`config.mk`:
```
export PLATFORM = ihp-sg13g2
export DESIGN_NAME = spi_slave_responder
export DESIGN_NICKNAME = d
export VERILOG_FILES = /design/src/rtl/spi_slave_responder.sv
export SDC_FILE = /design/constraint.sdc
export NUM_CORES = 1
export LEC_CHECK = 0
export ABC_AREA = 1
export BUFFER_PORTS_ARGS = -buffer_cell sg13g2_buf_2
export CAP_MARGIN = 10
export CELL_PAD_IN_SITES_DETAIL_PLACEMENT = 1
export CELL_PAD_IN_SITES_GLOBAL_PLACEMENT = 2
export CORE_ASPECT_RATIO = 1.5
export CORE_UTILIZATION = 37
export CTS_CLUSTER_SIZE = 4
export DETAILED_ROUTE_END_ITERATION = 8
export HOLD_SLACK_MARGIN = 0.02
export MAX_ROUTING_LAYER = Metal4
export PLACE_DENSITY = 0.77
export SLEW_MARGIN = 25
export SYNTH_ARGS = -nofsm -noshare
export SYNTH_HDL_FRONTEND = slang
export SYNTH_SLANG_ARGS = --single-unit
```
`constraint.sdc`:
```
create_clock -name clk -period 1.8 [get_ports clk]
set_input_delay 0.54 -clock clk [delete_from_list [all_inputs] [get_ports clk]]
set_output_delay 0.54 -clock clk [all_outputs]
set_load 0.1 [all_outputs]
```
`src/rtl/spi_slave_responder.sv`:
```
// spi_slave_responder
// Mode-0 (CPOL=0, CPHA=0), MSB-first SPI slave endpoint. All pin inputs are
// oversampled in the clk domain. The parallel side has a one-entry TX
// holding buffer (valid/ready) and an RX word output with a one-cycle
// valid pulse.
//
// Pipeline from pin to action (SYNC_STAGES = S):
//   S synchronizer flops -> edge detect against a history flop -> registered
//   edge pulse -> FSM/datapath action -> registered outputs.
// rx_valid and the first MISO bit therefore appear S+2 cycles after the clk
// edge that first samples the pin change.
//
// Frame reload happens on the first sck fall after the last rise of a frame.
// A master that drops sck before raising ss_n at the end of its last frame
// will pull the next buffered word into the shifter, and that word is then
// lost when ss_n rises.
module spi_slave_responder #(
  parameter int DATA_WIDTH  = 8,
  parameter int SYNC_STAGES = 2
) (
  input  logic                  clk,
  input  logic                  rst,
  input  logic                  sck,
  input  logic                  ss_n,
  input  logic                  mosi,
  output logic                  miso,
  output logic                  miso_oe,
  input  logic [DATA_WIDTH-1:0] tx_data,
  input  logic                  tx_valid,
  output logic                  tx_ready,
  output logic [DATA_WIDTH-1:0] rx_data,
  output logic                  rx_valid,
  output logic                  tx_underrun,
  output logic                  busy
);

  localparam int CNT_W = $clog2(DATA_WIDTH);
  localparam logic [CNT_W-1:0] LAST_BIT = CNT_W'(DATA_WIDTH - 1);

  typedef enum logic [0:0] {
    IDLE  = 1'b0,
    SHIFT = 1'b1
  } state_t;

  // Word placed into the shifter on a frame load: buffer contents when the
  // buffer is full, all zeros on an underrun.
  function automatic logic [DATA_WIDTH-1:0] frame_word(
    input logic                  full,
    input logic [DATA_WIDTH-1:0] word
  );
    if (full) begin
      frame_word = word;
    end else begin
      frame_word = {DATA_WIDTH{1'b0}};
    end
  endfunction

  // Synchronizers and edge history
  logic [SYNC_STAGES-1:0] sck_sync_r;
  logic [SYNC_STAGES-1:0] ss_sync_r;
  logic [SYNC_STAGES-1:0] mosi_sync_r;
  logic                   sck_hist_r;
  logic                   ss_hist_r;

  // Combinational edge detects
  logic sck_rise_s;
  logic sck_fall_s;
  logic ss_fall_s;
  logic ss_rise_s;

  // Registered edge pulses
  logic sck_rise_r;
  logic sck_fall_r;
  logic ss_fall_r;
  logic ss_rise_r;

  // Post-reset arming: the synchronizer pipeline must be flushed with real
  // pin values and ss_n seen high before a falling edge may start a frame.
  logic [SYNC_STAGES:0] flush_r;
  logic                 armed_r;

  // FSM and datapath
  state_t                  state_r;
  state_t                  state_next_s;
  logic [CNT_W-1:0]        bit_cnt_r;
  logic [DATA_WIDTH-1:0]   tx_shift_r;
  logic [DATA_WIDTH-1:0]   rx_shift_r;
  logic                    reload_r;
  logic                    done_r;

  logic load_s;
  logic shift_s;
  logic capture_s;
  logic frame_done_s;
  logic abort_s;

  // TX holding buffer
  logic                  buf_full_r;
  logic [DATA_WIDTH-1:0] buf_data_r;
  logic                  accept_s;
  logic                  consume_s;

  // Registered outputs
  logic                  miso_r;
  logic                  miso_oe_r;
  logic [DATA_WIDTH-1:0] rx_data_r;
  logic                  rx_valid_r;
  logic                  tx_underrun_r;
  logic                  busy_r;

  // Sample the pins through SYNC_STAGES flops and keep one history flop per
  // edge-detected input; reset loads the idle pin levels.
  always_ff @(posedge clk or posedge rst) begin
    if (rst) begin
      sck_sync_r  <= {SYNC_STAGES{1'b0}};
      ss_sync_r   <= {SYNC_STAGES{1'b1}};
      mosi_sync_r <= {SYNC_STAGES{1'b0}};
      sck_hist_r  <= 1'b0;
      ss_hist_r   <= 1'b1;
    end else begin
      sck_sync_r  <= {sck_sync_r[SYNC_STAGES-2:0], sck};
      ss_sync_r   <= {ss_sync_r[SYNC_STAGES-2:0], ss_n};
      mosi_sync_r <= {mosi_sync_r[SYNC_STAGES-2:0], mosi};
      sck_hist_r  <= sck_sync_r[SYNC_STAGES-1];
      ss_hist_r   <= ss_sync_r[SYNC_STAGES-1];
    end
  end

  assign sck_rise_s = sck_sync_r[SYNC_STAGES-1] & ~sck_hist_r;
  assign sck_fall_s = ~sck_sync_r[SYNC_STAGES-1] & sck_hist_r;
  assign ss_fall_s  = ~ss_sync_r[SYNC_STAGES-1] & ss_hist_r;
  assign ss_rise_s  = ss_sync_r[SYNC_STAGES-1] & ~ss_hist_r;

  // Track pipeline flush after reset and arm frame starts once ss_n is
  // genuinely observed high at the pin.
  always_ff @(posedge clk or posedge rst) begin
    if (rst) begin
      flush_r <= {(SYNC_STAGES + 1){1'b0}};
      armed_r <= 1'b0;
    end else begin
      flush_r <= {flush_r[SYNC_STAGES-1:0], 1'b1};
      armed_r <= armed_r | (flush_r[SYNC_STAGES] & ss_sync_r[SYNC_STAGES-1] & ss_hist_r);
    end
  end

  // Register the edge pulses; a slave-select fall only counts once armed.
  always_ff @(posedge clk or posedge rst) begin
    if (rst) begin
      sck_rise_r <= 1'b0;
      sck_fall_r <= 1'b0;
      ss_fall_r  <= 1'b0;
      ss_rise_r  <= 1'b0;
    end else begin
      sck_rise_r <= sck_rise_s;
      sck_fall_r <= sck_fall_s;
      ss_fall_r  <= ss_fall_s & armed_r;
      ss_rise_r  <= ss_rise_s;
    end
  end

  // FSM state register.
  always_ff @(posedge clk or posedge rst) begin
    if (rst) begin
      state_r <= IDLE;
    end else begin
      state_r <= state_next_s;
    end
  end

  // Next-state and per-cycle action decode; ss_rise beats a same-cycle sck
  // edge so a bit clocked while deselecting is ignored.
  always_comb begin
    state_next_s = state_r;
    load_s       = 1'b0;
    shift_s      = 1'b0;
    capture_s    = 1'b0;
    frame_done_s = 1'b0;
    abort_s      = 1'b0;
    case (state_r)
      IDLE: begin
        if (ss_fall_r) begin
          state_next_s = SHIFT;
          load_s       = 1'b1;
        end else begin
          state_next_s = IDLE;
        end
      end
      SHIFT: begin
        if (ss_rise_r) begin
          state_next_s = IDLE;
          abort_s      = 1'b1;
        end else begin
          state_next_s = SHIFT;
          if (sck_rise_r) begin
            capture_s = 1'b1;
            if (bit_cnt_r == LAST_BIT) begin
              frame_done_s = 1'b1;
            end else begin
              frame_done_s = 1'b0;
            end
          end else begin
            capture_s = 1'b0;
          end
          if (sck_fall_r) begin
            if (reload_r) begin
              load_s = 1'b1;
            end else begin
              shift_s = 1'b1;
            end
          end else begin
            shift_s = 1'b0;
          end
        end
      end
      default: begin
        state_next_s = IDLE;
      end
    endcase
  end

  // Shift registers, bit counter, reload flag and frame-complete pipeline.
  always_ff @(posedge clk or posedge rst) begin
    if (rst) begin
      bit_cnt_r  <= {CNT_W{1'b0}};
      tx_shift_r <= {DATA_WIDTH{1'b0}};
      rx_shift_r <= {DATA_WIDTH{1'b0}};
      reload_r   <= 1'b0;
      done_r     <= 1'b0;
    end else begin
      if (abort_s || load_s) begin
        bit_cnt_r <= {CNT_W{1'b0}};
      end else if (capture_s) begin
        if (frame_done_s) begin
          bit_cnt_r <= {CNT_W{1'b0}};
        end else begin
          bit_cnt_r <= bit_cnt_r + CNT_W'(1);
        end
      end

      if (load_s) begin
        tx_shift_r <= frame_word(buf_full_r, buf_data_r);
      end else if (shift_s) begin
        tx_shift_r <= {tx_shift_r[DATA_WIDTH-2:0], 1'b0};
      end

      if (capture_s) begin
        rx_shift_r <= {rx_shift_r[DATA_WIDTH-2:0], mosi_sync_r[SYNC_STAGES-1]};
      end

      if (abort_s) begin
        reload_r <= 1'b0;
      end else if (frame_done_s) begin
        reload_r <= 1'b1;
      end else if (load_s) begin
        reload_r <= 1'b0;
      end

      done_r <= frame_done_s;
    end
  end

  assign accept_s  = tx_valid & ~buf_full_r;
  assign consume_s = load_s & buf_full_r;

  // One-entry TX holding buffer; a frame load hands the stored word to the
  // shifter before any newly accepted word overwrites it.
  always_ff @(posedge clk or posedge rst) begin
    if (rst) begin
      buf_full_r <= 1'b0;
      buf_data_r <= {DATA_WIDTH{1'b0}};
    end else begin
      if (accept_s) begin
        buf_full_r <= 1'b1;
        buf_data_r <= tx_data;
      end else if (consume_s) begin
        buf_full_r <= 1'b0;
      end
    end
  end

  // Output registers: MISO/OE follow the shifter and FSM, RX word and
  // status pulses are presented one cycle after the event that makes them.
  always_ff @(posedge clk or posedge rst) begin
    if (rst) begin
      miso_r        <= 1'b0;
      miso_oe_r     <= 1'b0;
      rx_data_r     <= {DATA_WIDTH{1'b0}};
      rx_valid_r    <= 1'b0;
      tx_underrun_r <= 1'b0;
      busy_r        <= 1'b0;
    end else begin
      miso_oe_r <= (state_r == SHIFT);
      if (state_r == SHIFT) begin
        miso_r <= tx_shift_r[DATA_WIDTH-1];
      end else begin
        miso_r <= 1'b0;
      end
      rx_valid_r <= done_r;
      if (done_r) begin
        rx_data_r <= rx_shift_r;
      end
      tx_underrun_r <= load_s & ~buf_full_r;
      busy_r        <= (state_next_s != IDLE);
    end
  end

  assign miso        = miso_r;
  assign miso_oe     = miso_oe_r;
  assign tx_ready    = ~buf_full_r;
  assign rx_data     = rx_data_r;
  assign rx_valid    = rx_valid_r;
  assign tx_underrun = tx_underrun_r;
  assign busy        = busy_r;

endmodule

```
After elaboration in Yosys (flattened, before gate mapping)
Cells that the tools add are included.
Operators by class
  reductions and logical operators: 5
  equality and inequality tests: 1
  $add $sub $neg: 1
  bitwise gates (word level): 17
  muxes and demuxes: 32
Operator list (number)
  $mux 1: 24
  $mux 8: 3
  $and 1x1->1: 10
  $mux 3: 3
  $not 1->1: 6
  $reduce_bool 2->1: 3
  $pmux 1 s2: 2
  $add 3x1->3 const B: 1
  $eq 3x3->1 const B: 1
  $reduce_bool 3->1: 1
  $logic_or 1x1->1: 1
  $or 1x1->1: 1
Word-level totals
  word-level logic and storage cells: 80
  output and inout port bits: 14
  input bits: 14
  flip-flop bits (word level): 59

Logic depth before layout (Yosys ltp)
  depth in word-level cells: 8
  gate-level depth with buffers: 8
  depth with buffers taken out: 7

Worst setup path before layout
No wires, ideal clock.
  path kind: flip-flop to flip-flop
  start point: register, netlist name busy
  end point: register tx_shift_r[0]
  path slack: 602 ps
  cell stages (with the launch flop): 7
  buffers on the path: 0
  clock period less this slack: 1198 ps
  data arrival time: 1072 ps
  path through: dfrbpq_1 nand3_1 nand2_2 nand2_2 nor2_2 nand2_1 o21ai_1
RTL lines
  end signal: assignment: RTL line 225  | tx_shift_r <= {DATA_WIDTH{1'b0}};
  end signal: assignment: RTL line 241  | tx_shift_r <= frame_word(buf_full_r, buf_data_r);
  end signal: assignment: RTL line 243  | tx_shift_r <= {tx_shift_r[DATA_WIDTH-2:0], 1'b0};
  end: declaration: RTL line 86  | logic [DATA_WIDTH-1:0] tx_shift_r;

Worst setup path in the final report
  start point: register busy_r (netlist: busy)
  end point: output busy
RTL lines
  start: declaration: RTL line 109  | logic busy_r;
  start signal: assignment: RTL line 303  | busy_r <= (state_next_s != IDLE);
  end: declaration: RTL line 34  | output logic busy
No word-level cell between the ends.

==> flow_summary.json <==
{
  "hold_violations": 0,
  "critPathMaxStageDelay_ps": 260,
  "synth_seq_cells": 59,
  "num_vias": 1399,
  "rsz0062_at_grt": "no",
  "crit_end": "busy",
  "max-clock-path-buffers": 2,
  "synth_top_cell_area_share_pct": 70.0,
  "yosysUniqueCellTypes": 22,
  "reg2reg_to": "rx_shift_r[0]$_DFFE_PP0P_",
  "antenna_found_initial": 0,
  "cts-root-buf": "buf_4",
  "fmax_mhz": 728,
  "grt_max_degree": 17,
  "final_common_cell": "dfrbpq_1",
  "r2r_slack_ps": 710,
  "hold_buffers": 0,
  "maxCapViolCount": 0,
  "min_period_ps": 1370,
  "critPathKind": "reg -> out",
  "wirelength_mm": 5.65,
  "setup_tns_ps": 0,
  "cp_max_fo": 6,
  "required_ps": 1260,
  "grt_overflow": 0,
  "routedWlPerCell_um": 23.3,
  "drtIter0Drc": 48,
  "drv_fanout": 1,
  "critPathCaptureType": "primary output",
  "cts_sinks": 59,
  "fp-row-count": 33,
  "synth_area_leaders": "dfrbpq_1, mux2_1, a21oi_1, nand4_1, nor2_1",
  "syn-num-nets": 196,
  "drive_gt1_share_pct": 24.3,
  "min_period_over_period_pct": 76.3,
  "grt_pass1_wl_mm": 9.50,
  "path_cells": "buf_2",
  "preCtsSetupSlack_ps": 551,
  "worstReg2RegStart": "busy$_DFF_PP0_",
  "drv_slew": 0,
  "maxSlewHeadroom_pct": 91.4,
  "min_path_cells": 0,
  "postCtsSetupBuffers": 0,
  "ant_nets": 0,
  "worstMarginPinSlew_ps": 215,
  "dr.pass1.iters": 4,
  "reg2reg_depth": 6,
  "critPathArrivalTime_ps": 830,
  "synth_area_leader_cell": "dfrbpq_1",
  "min_path_type": "reg -> reg",
  "die_w_um": 121,
  "fin_skew_ps": 2.86,
  "taps": 0,
  "clk_pin_slew_ps": 30,
  "route.detailed.drc": 0,
  "synth_area_per_cell_sq_um": 22.7,
  "vias_per_cell": 5.76,
  "cts_buffers": 17,
  "clk_latency_ps": 330,
  "cp_top_family": "buffers and inverters",
  "yosysWarningCount": 1,
  "path_depth": 1,
  "gp_congestion": 0.580,
  "finalNetCount": 254,
  "netlist_area_sq_um": 4130,
  "grt_pass1_vias": 1545,
  "worst-path-buf-inv": 1,
  "io_pins": 28,
  "outcome": "finished, violations left",
  "ys_seq_area_share_pct": 70.0,
  "io_buffers": 27,
  "setup_viol": 0,
  "start_util_pct": 38.5,
  "grt_usage_pct": 6.26,
  "die-area_sq_um": 19900,
  "fillCellCount": 698,
  "ctsResizeCount": 0,
  "startpoint_type": "register",
  "crit_slowest_cell": "buf_2",
  "core_sq_um": 10700,
  "cts_tree": "done",
  "setup_ws_ps": 427,
  "crit_start": "busy$_DFF_PP0_",
  "die_h_um": 164,
  "diodes": 0,
  "power_leakage_nw": 376,
  "dp_hpwl_mm": 4.17,
  "htreeDepth": 4,
  "cellPowerDensity_nw_per_um2": 774,
  "postSynthCellCount": 182,
  "syn_to_final_growth_pct": 17.2,
  "layout_common_cells": "dfrbpq_1, buf_2, a21oi_1",
  "ir_worst_vdd_mv": 6.88,
  "violations": "max-fanout violations"
}
-- power breakdown --
part           switching [mW]  total [mW]  internal [mW]
clock network           0.363        1.04          0.676
logic                   0.257       0.423          0.166
registers               0.108        2.28           2.17
-- worst min path at each step --
stage | slack, ps | from | to
after floorplan | 180 | flush_r[0]$_DFF_PP0_ | flush_r[1]$_DFF_PP0_
after global placement | 180 | ss_sync_r[0]$_DFF_PP1_ | ss_sync_r[1]$_DFF_PP1_
after detailed placement | 190 | mosi_sync_r[0]$_DFF_PP0_ | mosi_sync_r[1]$_DFF_PP0_
after CTS | 190 | mosi_sync_r[0]$_DFF_PP0_ | mosi_sync_r[1]$_DFF_PP0_
after global routing | 200 | ss_sync_r[0]$_DFF_PP1_ | ss_sync_r[1]$_DFF_PP1_
final | 190 | ss_sync_r[0]$_DFF_PP1_ | ss_sync_r[1]$_DFF_PP1_
-- sequential cells by signal (all words and copies together) (netlist names), 2 cells and up --
signal       cells
rx_shift_r       8
rx_data          8
bit_cnt_r        3
buf_data_r       8
sck_sync_r       2
ss_sync_r        2
tx_shift_r       8
flush_r          3
mosi_sync_r      2
-- Yosys cell counts (all sizes together) --
master,n
nor2b,2
buf,6
inv,18
nand3,3
nor2,17
dfrbpq,59
nand2b,1
xor2,1
nor3,1
xnor2,1
a21oi,20
nand2,17
mux2,15
o21ai,6
tiehi,1
nand4,14
-- cell type report --
| cell class | instances | area [sq um] | share of cell area (%) |
|---|---|---|---|
| inverters | 18 | 111 | 2.29 |
| repair buffers | 45 | 388 | 8.02 |
| multi-input cells | 98 | 1020 | 21.1 |
| flip-flops and latches | 59 | 2890 | 59.7 |
| tie cells | 1 | 7.26 | 0.150 |
| clock buffers | 17 | 392 | 8.10 |
| clock inverters | 5 | 27.2 | 0.562 |
-- metal layers --
metal	vias up	GRT usage, %	routed length (um)	share of wire (%)
Metal5	-	-	0	0
Metal4	0	0	27	0.48
Metal3	5	6.80	2330	41
Metal2	615	11.8	3290	58
Metal1	779	-	-	-
-- per-stage QoR --
| stage | hold WS, ps | util (%) | instance area, sq um | total power [mW] | instances |
|---|---|---|---|---|---|
| 2_1_floorplan | 184 | - | 4130 | 2.63 | 182 |
| 3_3_place_gp | 184 | 41.2 | 4420 | 2.72 | 221 |
| 3_5_place_dp | 186 | 41.2 | 4420 | 2.73 | 221 |
| 4_1_cts | 194 | 45.1 | 4840 | 3.79 | 243 |
| 5_1_grt | 197 | 45.1 | 4840 | 3.92 | 243 |
| 6_report | 193 | 45.1 | 4840 | 3.74 | 243 |
-- cells by family after synthesis --
group	synth area share (%)
AOI/OAI and AO/OA	5.71
buffers and inverters	5.05
xor gates and xnor gates	0.703
other	0.176
muxes	6.59
and+or+nand+nor	11.8
DFF	70.0
Note: power is estimated with default switching activity, not from simulation.
